File: src/rtl/exp_pipe_pkg.sv
// Shared constants for the FP exponent pipeline: spec flag bit positions and
// operation select encoding.
package exp_pipe_pkg;

    localparam int unsigned SPEC_W = 4;

    // Bit positions inside the spec vector {infA, infB, zA, zB}
    localparam int unsigned INF_A = 3;
    localparam int unsigned INF_B = 2;
    localparam int unsigned Z_A   = 1;
    localparam int unsigned Z_B   = 0;

    localparam logic OP_MUL = 1'b0;
    localparam logic OP_DIV = 1'b1;

endpackage

File: src/rtl/exp_pipe_stage.sv
// Generic valid/ready register slice. The payload loads only on a real transfer,
// so it holds steady while the consumer stalls.
module exp_pipe_stage #(
    parameter int unsigned W = 8
) (
    input  logic         clk,
    input  logic         arst,
    input  logic         flush,
    input  logic         in_valid,
    output logic         in_ready_c,
    input  logic [W-1:0] in_data,
    output logic         out_valid,
    input  logic         out_ready,
    output logic [W-1:0] out_data
);

    logic advance_c;

    // Slice can take new data when it is empty or its content is leaving
    assign advance_c  = !out_valid || out_ready;
    assign in_ready_c = advance_c;

    always_ff @(posedge clk or negedge arst) begin
        if (!arst) begin
            out_valid <= 1'b0;
            out_data  <= '0;
        end else if (flush) begin
            out_valid <= 1'b0;
        end else if (advance_c) begin
            out_valid <= in_valid;
            if (in_valid) begin
                out_data <= in_data;
            end
        end
    end

endmodule

File: src/rtl/exp_pipe_unit.sv
// Two-stage pipelined exponent unit for FP multiply/divide: computes the biased
// result exponent, range flags and operand special-class flags.
module exp_pipe_unit
    import exp_pipe_pkg::*;
#(
    parameter int unsigned EXP_W = 8,
    parameter int unsigned BIAS  = 2**(EXP_W-1)-1,
    parameter int unsigned OUT_W = EXP_W+2
) (
    input  logic              clk,
    input  logic              arst,
    input  logic              flush,
    input  logic              in_valid,
    output logic              in_ready,
    input  logic [EXP_W-1:0]  eA,
    input  logic [EXP_W-1:0]  eB,
    input  logic              sel,
    output logic              out_valid,
    input  logic              out_ready,
    output logic [OUT_W-1:0]  e,
    output logic [EXP_W-1:0]  e_sat,
    output logic              ovf,
    output logic              unf,
    output logic [SPEC_W-1:0] spec
);

    localparam int unsigned S1_W = OUT_W + SPEC_W;
    localparam int unsigned S2_W = OUT_W + SPEC_W + EXP_W + 2;
    localparam logic [OUT_W-1:0] MAX_E  = OUT_W'((2**EXP_W) - 1);
    localparam logic [OUT_W-1:0] BIAS_X = OUT_W'(BIAS);

    logic [OUT_W-1:0]  ea_x;
    logic [OUT_W-1:0]  eb_x;
    logic [OUT_W-1:0]  raw_c;
    logic [SPEC_W-1:0] spec_c;

    logic              s1_in_ready_c;
    logic              s1_valid;
    logic [S1_W-1:0]   s1_data;
    logic [OUT_W-1:0]  s1_raw;
    logic [SPEC_W-1:0] s1_spec;

    logic              s2_in_ready_c;
    logic [S2_W-1:0]   s2_data;
    logic              ovf_c;
    logic              unf_c;
    logic [EXP_W-1:0]  e_sat_c;

    assign ea_x = OUT_W'(eA);
    assign eb_x = OUT_W'(eB);

    // Raw biased exponent and operand classification for stage 1
    always_comb begin
        raw_c  = ea_x + eb_x - BIAS_X;
        spec_c = '0;
        if (sel == OP_DIV) begin
            raw_c = ea_x - eb_x + BIAS_X;
        end
        spec_c[INF_A] = &eA;
        spec_c[INF_B] = &eB;
        spec_c[Z_A]   = ~|eA;
        spec_c[Z_B]   = ~|eB;
    end

    exp_pipe_stage #(.W(S1_W)) u_s1 (
        .clk        (clk),
        .arst       (arst),
        .flush      (flush),
        .in_valid   (in_valid),
        .in_ready_c (s1_in_ready_c),
        .in_data    ({raw_c, spec_c}),
        .out_valid  (s1_valid),
        .out_ready  (s2_in_ready_c),
        .out_data   (s1_data)
    );

    assign in_ready = s1_in_ready_c;
    assign s1_raw   = s1_data[S1_W-1 -: OUT_W];
    assign s1_spec  = s1_data[SPEC_W-1:0];

    // Range flags and saturated field value for stage 2
    always_comb begin
        ovf_c   = ($signed(s1_raw) >= $signed(MAX_E));
        unf_c   = s1_raw[OUT_W-1] || (s1_raw == '0);
        e_sat_c = s1_raw[EXP_W-1:0];
        if (ovf_c) begin
            e_sat_c = '1;
        end else if (unf_c) begin
            e_sat_c = '0;
        end
    end

    exp_pipe_stage #(.W(S2_W)) u_s2 (
        .clk        (clk),
        .arst       (arst),
        .flush      (flush),
        .in_valid   (s1_valid),
        .in_ready_c (s2_in_ready_c),
        .in_data    ({s1_raw, s1_spec, e_sat_c, ovf_c, unf_c}),
        .out_valid  (out_valid),
        .out_ready  (out_ready),
        .out_data   (s2_data)
    );

    assign e     = s2_data[S2_W-1 -: OUT_W];
    assign spec  = s2_data[EXP_W+2+SPEC_W-1 -: SPEC_W];
    assign e_sat = s2_data[EXP_W+1 -: EXP_W];
    assign ovf   = s2_data[1];
    assign unf   = s2_data[0];

endmodule

File: config.mk
export PLATFORM = ihp-sg13g2
export DESIGN_NAME = exp_pipe_unit
export DESIGN_NICKNAME = d
export VERILOG_FILES = /design/src/rtl/exp_pipe_pkg.sv /design/src/rtl/exp_pipe_stage.sv /design/src/rtl/exp_pipe_unit.sv
export SDC_FILE = /design/constraint.sdc
export NUM_CORES = 1
export LEC_CHECK = 0
export ABC_CLOCK_PERIOD_IN_PS = 1400
export BUFFER_PORTS_ARGS = -buffer_cell sg13g2_buf_2
export CAP_MARGIN = 20
export CORE_ASPECT_RATIO = 0.7
export CORE_MARGIN = 18
export CORE_UTILIZATION = 52
export CTS_BUF_LIST = sg13g2_buf_4
export DETAILED_ROUTE_END_ITERATION = 10
export GPL_TIMING_DRIVEN = 0
export PLACE_DENSITY = 0.77
export SYNTH_ARGS = -nofsm -noshare
export SYNTH_HDL_FRONTEND = slang
export SYNTH_SLANG_ARGS = --single-unit
export TNS_END_PERCENT = 50
File: constraint.sdc
create_clock -name clk -period 1.4 [get_ports clk]
set_clock_uncertainty 0.05 [all_clocks]
set_input_delay 0.07 -clock clk [delete_from_list [all_inputs] [get_ports clk]]
set_output_delay 0.07 -clock clk [all_outputs]
set_load 0.005 [all_outputs]
==> summary.md, run 1 <==
| Metric | Value |
|---|---|
| Outcome | `finished clean` |
| WP data required | `around 1.5 ns` |
| Hold Path Sink | `u_s2.out_valid` |
| Vias in the first global route | `2200` |
| Rows | `19` |
| Crit-path slowest cell | `buf_1` |
| CP Class | `reg2reg` |
| Grt ovf | `0` |
| Worst skew pair latency | `0.22 ns` |
| CP delay by family, top | `buffers and inverters` |
| Pwr Density | `578 nW/um^2` |
| Startpoint Class | `register` |
| Root Driver | `buf_4` |
| CP bufs+invs | `3` |
| Crit-path max cell delay | `roughly 0.24 ns` |
| Period utilization | `94.3%` |
| HP Start | `out_ready` |
| Placed Cells | `332` |
| Max Cap Viol | `0` |
| Chip width | `145 um` |
| Post-DRT Antenna Nets | `0` |
| Layout Utilization | `roughly two thirds` |
| Final #Nets | `370` |
| Ys Warns | `1` |
| Largest fanout on the critical path | `8` |
| H-tree levels | `3` |
| R2r startpoint | `u_s2.out_valid` |
| VDD IR max | `8.91 mV` |
| Port Buffer Count | `41` |
| Die footprint | `16200 sq um` |
| Via count | `2100` |
| First-pass GRT wire length | `13700 um` |
| Cell Area, Placed | `4830 sq um` |
| Worst min path class | `in2reg` |
| Final non-filler cell total | `346` |
| Synthesis-to-layout area growth | `17.6%` |
| Worst setup EP type | `register` |
| Fmax | `758 MHz` |
| Reg2reg path depth | `6` |
| Worst slew margin | `90.9%` |
| CTS tree | `built` |
| CP dominant cell by count | `buf_1` |
| Tmin final | `1.32 ns` |
| Fin. Hold Viols | `0` |
| Gr usage total | `around 7.3%` |
| Routed length per instance | `24.4 um` |
| CTS Buffer Depth | `2` |
| DR iter-0 viols | `93` |
| Fraction of layout cells with a size suffix above 1 | `about a fifth` |
| Mapped Nets | `292` |
| Final RePlAce weighted congestion | `0.490` |
| Leak Pwr | `200 nW` |
| FILL cells | `397` |
| Post-Syn Area | `approximately 4300 sq um` |
| Post-synth top flop | `dfrbpq_1` |
| Hpwl dp | `about 6800 um` |
| Initial core utilization | `between 50% and 60%` |
| Worst-path cell chain | `nor2b_2 > nand2b_1 > buf_1 > buf_1 > buf_1 > mux2_1` |
| Detail-routed via count per cell | `6.07` |
| Mean post-synth cell area | `16.0 sq um` |
| Worst hold path depth | `4` |
| Largest net degree at the start of global routing | `9` |
| Least-Margin Pin Slew | `0.229 ns` |
| Initial antenna violation count | `0` |
| RR Endpoint | `u_s2.out_data[21]` |
| Flop-to-flop setup slack | `0.08 ns` |
| Metal2 WL | `4190 um` |
| Overall power | `2.93 mW` |
| Cells after Synth | `270` |
| Num CTS Buffers | `9` |
| Pre-antenna DRT Iters | `4` |
| Crit path arrival time | `1.37 ns` |
| Unique masters post-synth | `29` |
| Core footprint | `7790 sq um` |
| Final setup violating endpoints | `0` |
| Final wirelength | `roughly 8500 um` |
| Die Span Y | `112 um` |
| Register area share after synthesis | `45.5%` |
| Max-fanout violation count | `0` |
| Metal3 WL | `4120 um` |
| Tap Count | `0` |
| Fin. max-slew vios | `0` |
| Reg clk slew, reported paths | `0.04 ns` |
| # IOs | `48` |
| Metal4 WL post-DR | `142 um` |
| ANT cells | `0` |
| Post-route design area | `about 5000 sq um` |
| DRC errors left | `0` |
| Sink Count | `40` |
| FF+latch count, synth | `40` |
cells in the final DEF (no fill, tap or decap), drive strengths merged:
master,instances
buf,91
dfrbpq,40
nor2,32
o21ai,23
nand2,22
a21oi,19
nor3,14
mux2,13
inv,12
a21o,12
xnor2,10
nand4,8
nor2b,8
xor2,6
nor4,6
nand2b,6
a221oi,4
or2,4
nand3,4
a22oi,3
and2,3
nand3b,2
and3,2
dlygate4sd3,2
logic make-up after synthesis:
family                 count (synthesis)  synth area share, %
multiplexers                          13                 5.48
AO/OA/AOI/OAI                         61                 14.6
XOR/XNOR                              16                 5.39
buffers and inverters                 29                 6.91
flip-flops                            40                 45.5
AND/OR/NAND/NOR                      111                 22.1
how the worst max path moves through the flow:
stage                    from  depth (start not counted)  slack, ns           endpoint
4_1_cts                 eB[0]                         11       0.01  u_s1.out_data[11]
3_5_place_dp            eB[0]                         10      -0.29  u_s1.out_data[12]
5_1_grt                 eA[0]                         12     -0.006  u_s1.out_data[12]
2_1_floorplan           eA[1]                          9       0.08  u_s1.out_data[12]
3_3_place_gp            eB[2]                          9      -0.11  u_s1.out_data[12]
6_report       u_s2.out_valid                          6       0.08  u_s2.out_data[21]
cell type report:
cell class	instances	area (sq um)	share of cell area, %
inverter	12	65.3	1.29
clock buffer	9	131	2.58
sequential	40	1960	38.7
multi-input combinational	201	2060	40.6
buffer	16	225	4.44
timing repair buffer	68	631	12.5
cell usage after synthesis, drive strengths merged, types with 8 or more instances:
cell	n	share of area [%]
nor3	14	2.9
nor2	32	5.5
buf	17	5.4
xnor2	10	3.4
nor2b	8	1.7
mux2	13	5.5
o21ai	23	4.8
nand2	22	3.7
inv	12	1.5
a21o	12	3.5
a21oi	19	4.1
dfrbpq	40	45
nand4	8	2.0
worst min-delay path, stage by stage:
cell	delay, ns
buf_2	0.06
nor2b_2	0.03
nor2_1	0.05
nor2_1	0.03
sequential cells by signal (all words and copies together), names as in the netlist:
signal / count
u_s2.out_valid: 1
u_s1.out_data: 14
u_s1.out_valid: 1
u_s2.out_data: 24
layer usage:
layer,up-vias,global-route usage (%),part of all wire [%]
Metal5,-,0,0
Metal1,1116,-,-
Metal2,948,17.1,50
Metal3,36,12.8,49
Metal4,0,0,1.7
per-stage QoR:
stage	TNS, ns	hold slack (ns)	worst slack [ns]
2_1_floorplan	0	0.0727	0.0754
3_3_place_gp	-0.254	0.156	-0.111
3_5_place_dp	-1.34	0.155	-0.290
4_1_cts	0	0.0109	0.0102
5_1_grt	-0.00558	0.0135	-0.00558
6_report	0	0.00439	0.0803
report_power, final:
group / internal (mW) / switching (mW)
combinational: 0.287 / 0.254
sequential: 1.82 / 0.0904
clock: 0.235 / 0.237
timing repair:
action,CTS,global route
pin swaps,2,5
setup buffers,2,2
gates resized for setup,3,13
endpoints found under the hold margin,2,0
hold buffers,2,0
setup endpoints to repair,12,27
Power figures use the tool's default switching activity.
==> run 2: changes to the inputs <==
--- a/config.mk
+++ b/config.mk
@@ -14,8 +14,9 @@
 export CTS_BUF_LIST = sg13g2_buf_4
 export DETAILED_ROUTE_END_ITERATION = 10
 export GPL_TIMING_DRIVEN = 0
-export PLACE_DENSITY = 0.77
+export PLACE_DENSITY = 0.86
 export SYNTH_ARGS = -nofsm -noshare
 export SYNTH_HDL_FRONTEND = slang
+export SYNTH_HIERARCHICAL = 1
 export SYNTH_SLANG_ARGS = --single-unit
 export TNS_END_PERCENT = 50
==> run 2 against run 1 <==
Hold slack gained 0.020 ns. Wire length shrank 5.9%. Largest power group unchanged. Global-route usage shrank 0.64 points. Clock-buffer cell count is the same. Clock power is essentially flat. Core utilization shrank 2.5 points. Total power grew 12%.
==> summary.md, run 2 <==
| Metric | Value |
|---|---|
| RSZ-0062 raised after global routing | `no` |
| FF+latch count, synth | `40 (unchanged)` |
| Least-Margin Pin Slew | `0.278 ns (+0.0483 ns)` |
| Fin. Hold Viols | `0 (unchanged)` |
| Pre-antenna DRT Iters | `6 (+2)` |
| Sink Count | `40 (unchanged)` |
| Hold Path Sink | `u_s2/out_valid` |
| Worst skew pair latency | `0.22 ns (about the same)` |
| Top cells by instance count after synthesis | `dfrbpq_1 (40), mux2_1 (32), nor2_1 (26)` |
| Cell Area, Placed | `5040 sq um (+4.4%)` |
| Register area share after synthesis | `43.3% (-2.2 points)` |
| ANT cells | `0 (unchanged)` |
| H-tree levels | `3 (unchanged)` |
| Worst setup EP type | `register` |
| R2r startpoint | `u_s1/out_valid` |
| Setup slack after layout | `0.0737 ns (-0.00658 ns)` |
| DRC errors left | `0 (unchanged)` |
| Post-Syn Area | `4530 sq um (+5.1%)` |
| Mean post-synth cell area | `18.9 sq um (+18%)` |
| First-pass GRT wire length | `12600 um (-8.2%)` |
| Vias in the first global route | `1990 (-9.5%)` |
| Most frequent cell after synthesis | `dfrbpq_1` |
| Mapped Nets | `262 (-10%)` |
| Cells after Synth | `240 (-11%)` |
| Most frequent cells in the layout | `buf_2 (44), dfrbpq_1 (40), mux2_1 (32)` |
| Gr usage total | `6.71% (-0.64 points)` |
| Reg clk slew, reported paths | `0.04 ns (about the same)` |
| XOR/XNOR Fraction of Synth Area | `5.13% (-0.26 points)` |
| Max-fanout violation count | `0 (unchanged)` |
| Synthesis-to-layout area growth | `15.8%` |
| Crit-path slowest cell | `or3_1` |
| Combinational family with the most area after synthesis | `simple AND/OR/NAND/NOR gates` |
| Initial antenna violation count | `0 (unchanged)` |
| Worst slew margin | `88.9% (-1.9 points)` |
| Fin. max-slew vios | `0 (unchanged)` |
| Period utilization | `94.7% (+0.47 points)` |
| Routed length per instance | `25.2 um (+3.0%)` |
| Chip width | `148 um (+1.9%)` |
| VDD IR max | `5.80 mV (-35%)` |
| WP data required | `1.46 ns (about the same)` |
| Root Driver | `buf_4` |
| Metal4 WL post-DR | `169 um (+19%)` |
| Flop-to-flop setup slack | `0.23 ns (+0.15 ns)` |
| Final setup violating endpoints | `0 (unchanged)` |
| Startpoint Class | `primary input` |
| Final RePlAce weighted congestion | `0.473 (-3.5%)` |
| Compound-Gate Fraction of Synth Area | `5.37% (-9.2 points)` |
| Worst-path cell chain | `buf_16 > buf_2 > nor3_2 > o21ai_1 > a221oi_1 > buf_2 > nor4_1 > or3_1 > mux2_1 > nand3_1 > mux2_1` |
| Metal2 WL | `3940 um (-5.8%)` |
| Post-DRT Antenna Nets | `0 (unchanged)` |
| HP Start | `out_ready` |
| Reg2reg path depth | `6 (unchanged)` |
| Max reg flops | `24 (unchanged)` |
| Top cells by area, synth | `dfrbpq_1 (43%), mux2_1 (13%), buf_16 (5.0%)` |
| Post-synthesis simple-gate area fraction | `19.6% (-2.5 points)` |
| Metal3 WL | `3830 um (-6.9%)` |
| Num CTS Buffers | `9 (unchanged)` |
| CP bufs+invs | `3 (unchanged)` |
| Final #Nets | `340 (-8.1%)` |
| Port Buffer Count | `40 (-2.4%)` |
| Largest fanout on the critical path | `8 (unchanged)` |
| # IOs | `48 (unchanged)` |
| CP Class | `in2reg` |
| Post-synth top area cell | `dfrbpq_1` |
| Overall power | `3.28 mW (+12%)` |
| Post-synth top flop | `dfrbpq_1` |
| CP delay by family, top | `simple AND/OR/NAND/NOR gates` |
| Max Cap Viol | `0 (unchanged)` |
| Grt ovf | `0 (unchanged)` |
| Largest regs | `u_s2/out_data: 24 flops, u_s1/out_data: 14 flops` |
| Post-route design area | `5240 sq um (+3.5%)` |
| Biggest register | `u_s2/out_data` |
| Hold_ws | `0.0240 ns (+0.0196 ns)` |
| CTS Buffer Depth | `2 (unchanged)` |
| Core footprint | `8380 sq um (+7.6%)` |
| Setup TNS | `0 ns (unchanged)` |
| Ys Warns | `5 (+4)` |
| Crit path arrival time | `1.38 ns (about the same)` |
| Via count | `1922 (-8.5%)` |
| Largest net degree at the start of global routing | `9 (unchanged)` |
| Share of the synthesized area in the top cell type | `43.3% (-2.2 points)` |
| Fmax | `754 MHz (-0.50%)` |
| Tmin final | `1.33 ns (+0.00658 ns)` |
| Pwr Density | `626 nW/um^2 (+8.3%)` |
| RR Endpoint | `u_s2/out_data[12]` |
| Outcome | `finished clean` |
| Final wirelength | `7950 um (-5.9%)` |
| Hpwl dp | `6280 um (-7.6%)` |
| Worst min path class | `in2reg` |
| Worst hold path depth | `3 (-1)` |
| Most common cell after layout, fill and taps aside | `buf_2` |
| Unique masters post-synth | `33 (+14%)` |
| Detail-routed via count per cell | `6.08 (+0.21%)` |
| Fraction of layout cells with a size suffix above 1 | `25.6% (+5.4 points)` |
| DR iter-0 viols | `131 (+41%)` |
| Mux contribution to synthesized area | `16.3% (+11 points)` |
| CTS tree | `built` |
| Die footprint | `16800 sq um (+3.7%)` |
| Tap Count | `0 (unchanged)` |
| Crit-path max cell delay | `0.20 ns (-0.04 ns)` |
| Pre-CTS setup slack | `-0.256 ns (+0.0340 ns)` |
| Die Span Y | `114 um (+1.7%)` |
| Initial core utilization | `54.0% (-1.3 points)` |
| Rows | `20 (+1)` |
| Leak Pwr | `234 nW (+17%)` |
run 2: cell types whose count changed after synthesis, sizes merged, moves of 3 or more:
cell | previous run | this run
a21o | 12 | 0
a21oi | 19 | 8
and2 | 3 | 9
mux2 | 13 | 40
nand2 | 22 | 11
nand2b | 6 | 9
nor2 | 32 | 27
nor2b | 8 | 3
nor3 | 14 | 5
o21ai | 23 | 8
or3 | 0 | 6
run 2: what timing repair did:
item,in CTS,in global routing
pin swaps,1,5
endpoints found under the setup margin,1,4
gates resized for setup,0,3
hold buffers,2,0
setup buffers,1,3
hold endpoints to repair,2,0
run 2: cells by family after synthesis:
logic type | Yosys count
muxes | 40
AOI/OAI and AO/OA | 23
and+or+nand+nor | 95
buffers and inverters | 26
xor gates and xnor gates | 16
DFF | 40
run 2: power by group:
group | switching [mW] | internal (mW)
clock network | 0.238 | 0.235
logic | 0.275 | 0.443
registers | 0.131 | 1.96
run 2: through the flow:
step           utilization (%)  cells
3_3_place_gp              58.4    280
2_1_floorplan                -    240
4_1_cts                   62.2    313
6_report                  62.6    316
3_5_place_dp              60.2    301
5_1_grt                   62.6    316
run 2: worst max path at each step:
| stage | from | slack (ns) | endpoint | depth (start not counted) |
|---|---|---|---|---|
| after global placement | eA[1] | -0.05 | u_s1/out_data[12] | 9 |
| after CTS | eB[0] | 0.004 | u_s1/out_data[12] | 10 |
| after detailed placement | eB[0] | -0.26 | u_s1/out_data[11] | 10 |
| final | eB[0] | 0.07 | u_s1/out_data[12] | 11 |
| after floorplan | eA[1] | 0.13 | u_s1/out_data[12] | 9 |
| after global routing | eB[0] | 0.005 | u_s1/out_data[13] | 11 |
run 2: final cells by class:
class | instances | area (sq um)
Multi-Input combinational cell | 174 | 2100
Buffer | 15 | 405
Inverter | 11 | 59.9
Sequential cell | 40 | 1960
Timing Repair Buffer | 67 | 584
Fill cell | 429 | 3140
Clock buffer | 9 | 131
run 2: worst reg2reg max path: cells and delay by family, from the launching register on:
| family | cells | stage delay [ns] |
|---|---|---|
| flops | 1 | 0.21 |
| mux | 1 | 0.21 |
| buf+inv | 3 | 0.39 |
| simple gates | 2 | 0.22 |
run 2: metal layers:
metal	track usage, %	part of all wire (%)
Metal2	16.1	50
Metal3	11.4	48
Metal5	0	0
Metal4	0	2.1
==> run 3: changes to the inputs <==
--- a/config.mk
+++ b/config.mk
@@ -17,6 +17,5 @@
 export PLACE_DENSITY = 0.86
 export SYNTH_ARGS = -nofsm -noshare
 export SYNTH_HDL_FRONTEND = slang
-export SYNTH_HIERARCHICAL = 1
 export SYNTH_SLANG_ARGS = --single-unit
 export TNS_END_PERCENT = 50
==> run 3 against run 2 <==
Core utilization rose by 2.2 points. Clock-buffer cell count did not move. Register-to-register slack got worse by 0.12 ns. Maximum frequency rose by 1.8%. Sequential power fell by 8%. Die area fell by 3.5%. First-iteration DRC count rose by 12%. Critical path type unchanged.
==> summary.md, run 3 (synthesis gave the netlist of run 1 again) <==
| Metric | Value |
|---|---|
| Tmin final | `1.30 ns (-0.0228 ns)` |
| Sw frac | `20.0% (+0.39 points)` |
| Final non-filler cell total | `346 (+9.5%)` |
| R2r startpoint | `u_s2.out_valid` |
| Biggest register | `u_s2.out_data` |
| ANT cells | `0 (unchanged)` |
| Initial antenna violation count | `0 (unchanged)` |
| Final wirelength | `8320 um (+4.7%)` |
| Detail-routed via count per cell | `6.19 (+1.8%)` |
| Worst min path class | `in2reg` |
| Flop-to-flop setup slack | `0.11 ns (-0.12 ns)` |
| Synthesis-to-layout area growth | `17.1%` |
| Metal3 WL | `3980 um (+3.9%)` |
| Largest fanout on the critical path | `8 (unchanged)` |
| Fin. max-slew vios | `0 (unchanged)` |
| Int Pwr | `2.34 mW (-11%)` |
| Final RePlAce weighted congestion | `0.495 (+4.6%)` |
| Port Buffer Count | `41 (+2.5%)` |
| Max reg flops | `24 (unchanged)` |
| Period utilization | `93.1% (-1.6 points)` |
| Pwr Density | `581 nW/um^2 (-7.2%)` |
| CP Class | `in2reg` |
| Reg clk slew, reported paths | `0.04 ns (about the same)` |
| Final setup violating endpoints | `0 (unchanged)` |
| Die Span Y | `112 um (-1.7%)` |
| Fin. Hold Viols | `0 (unchanged)` |
| Layout Utilization | `64.8% (+2.2 points)` |
| Metal2 WL | `4100 um (+3.9%)` |
| DRC errors left | `0 (unchanged)` |
| Fraction of layout cells with a size suffix above 1 | `19.1% (-6.6 points)` |
| Placed Cells | `332 (+10%)` |
| Most common cell after layout, fill and taps aside | `buf_2` |
| VDD IR max | `6.64 mV (+15%)` |
| Vias in the first global route | `2136 (+7.3%)` |
| Crit-path slowest cell | `a221oi_1` |
| Max Cap Viol | `0 (unchanged)` |
| Comb power frac | `18.2% (-3.7 points)` |
| Largest net degree at the start of global routing | `9 (unchanged)` |
| Chip width | `145 um (-1.9%)` |
| Fmax | `767 MHz (+1.8%)` |
| First-pass GRT wire length | `13500 um (+7.0%)` |
| Largest regs | `u_s2.out_data: 24 flops, u_s1.out_data: 14 flops` |
| CTS tree | `built` |
| Crit path arrival time | `1.35 ns (-0.03 ns)` |
| Setup TNS | `0 ns (unchanged)` |
| Grt ovf | `0 (unchanged)` |
| Sink Count | `40 (unchanged)` |
| Num CTS Buffers | `9 (unchanged)` |
| Hpwl dp | `6610 um (+5.2%)` |
| Die footprint | `16200 sq um (-3.5%)` |
| Via count | `2143 (+11%)` |
| WP data required | `1.45 ns (about the same)` |
| Core footprint | `7790 sq um (-7.1%)` |
| Pre-antenna DRT Iters | `4 (-2)` |
| Worst-path cell chain | `buf_16 > buf_2 > o21ai_1 > a221oi_1 > and2_2 > a221oi_1 > buf_2 > o21ai_1 > o21ai_1 > xnor2_1 > o21ai_1` |
| HP Start | `out_ready` |
| Reg2reg path depth | `6 (unchanged)` |
| Hold Path Sink | `u_s2.out_valid` |
| Post-DRT Antenna Nets | `0 (unchanged)` |
| # IOs | `48 (unchanged)` |
| Tap Count | `0 (unchanged)` |
| Least-Margin Pin Slew | `0.226 ns (-0.0514 ns)` |
| Routed length per instance | `24.0 um (-4.4%)` |
| Crit-path max cell delay | `0.20 ns (about the same)` |
| Worst setup EP type | `register` |
| DR iter-0 viols | `147 (+12%)` |
| Max-fanout violation count | `0 (unchanged)` |
| Root Driver | `buf_4` |
| CP dominant cell by count | `o21ai_1` |
| Rows | `19 (-5.0%)` |
| Clock power frac | `16.2% (+1.8 points)` |
| Gr usage total | `7.24% (+0.52 points)` |
| Leak Pwr | `205 nW (-12%)` |
| Worst hold path depth | `4 (+1)` |
| Startpoint Class | `primary input` |
| Critical Path Start | `eB[0]` |
| P_sw | `0.587 mW (-8.9%)` |
| Metal4 WL post-DR | `237 um (+40%)` |
| RR Endpoint | `u_s2.out_data[18]` |
| CTS Buffer Depth | `2 (unchanged)` |
| Sequential power share | `65.6% (+1.9 points)` |
| Worst slew margin | `91.0% (+2.0 points)` |
| Initial core utilization | `55.3% (+1.3 points)` |
| Most frequent cells in the layout | `buf_2 (48), dfrbpq_1 (40), nor2_1 (31)` |
| Final #Nets | `370 (+8.8%)` |
| H-tree levels | `3 (unchanged)` |
| Worst skew pair latency | `0.22 ns (about the same)` |
| Outcome | `finished clean` |
## run 3: worst max-delay path, delay by kind of cell
family / cells / cell delay, ns
buffers and inverters: 3 / 0.27
AND/OR/NAND/NOR: 1 / 0.18
XOR/XNOR: 1 / 0.11
AO/OA/AOI/OAI: 6 / 0.75
## run 3: timing repair
action | in CTS | in global routing
gates resized for setup | 1 | 7
hold buffers | 3 | 0
setup endpoints to repair | 3 | 11
pin swaps | 1 | 1
setup buffers | 2 | 0
hold endpoints to repair | 3 | 0
cloned | 0 | 0
## run 3: worst max-delay path by stage
stage / end / slack, ns
2_1_floorplan: u_s1.out_data[12] / 0.08
3_3_place_gp: u_s1.out_data[12] / -0.12
3_5_place_dp: u_s1.out_data[11] / -0.26
4_1_cts: u_s1.out_data[11] / 0.04
5_1_grt: u_s1.out_data[6] / -0.009
6_report: u_s1.out_data[11] / 0.1
## run 3: cell type report
type / count / area, sq um
multi-input cells: 201 / 2050
repair buffers: 67 / 606
clock buffers: 9 / 131
plain buffers: 17 / 232
flip-flops and latches: 40 / 1960
fillers: 378 / 2750
inverters: 12 / 65.3
## run 3: per-stage QoR
stage               hold slack (ns)  setup slack (ns)  cell area [sq um]  total power [mW]
global placement              0.157            -0.116               4680              2.42
global route                 0.0190          -0.00876               5050              3.06
finish                       0.0226            0.0965               5050              2.93
CTS                          0.0109            0.0362               5030              2.94
floorplan                    0.0727            0.0754               4310              2.20
detailed placement            0.161            -0.257               4830              2.46
## run 3: power by group through the flow
stage / Clock (mW) / Sequential, mW / Combinational, mW
after floorplan: 0 / 1.91 / 0.287
after detailed placement: 0 / 1.94 / 0.523
final: 0.475 / 1.92 / 0.533
after global routing: 0.526 / 1.94 / 0.591
after CTS: 0.483 / 1.92 / 0.534
after global placement: 0 / 1.93 / 0.491
## run 3: layer usage
| layer | track usage, % | part of all wire [%] | vias to the layer above |
|---|---|---|---|
| Metal5 | 0 | 0 | - |
| Metal4 | 0 | 2.8 | 0 |
| Metal3 | 11.8 | 48 | 56 |
| Metal2 | 18.0 | 49 | 971 |
| Metal1 | - | - | 1116 |
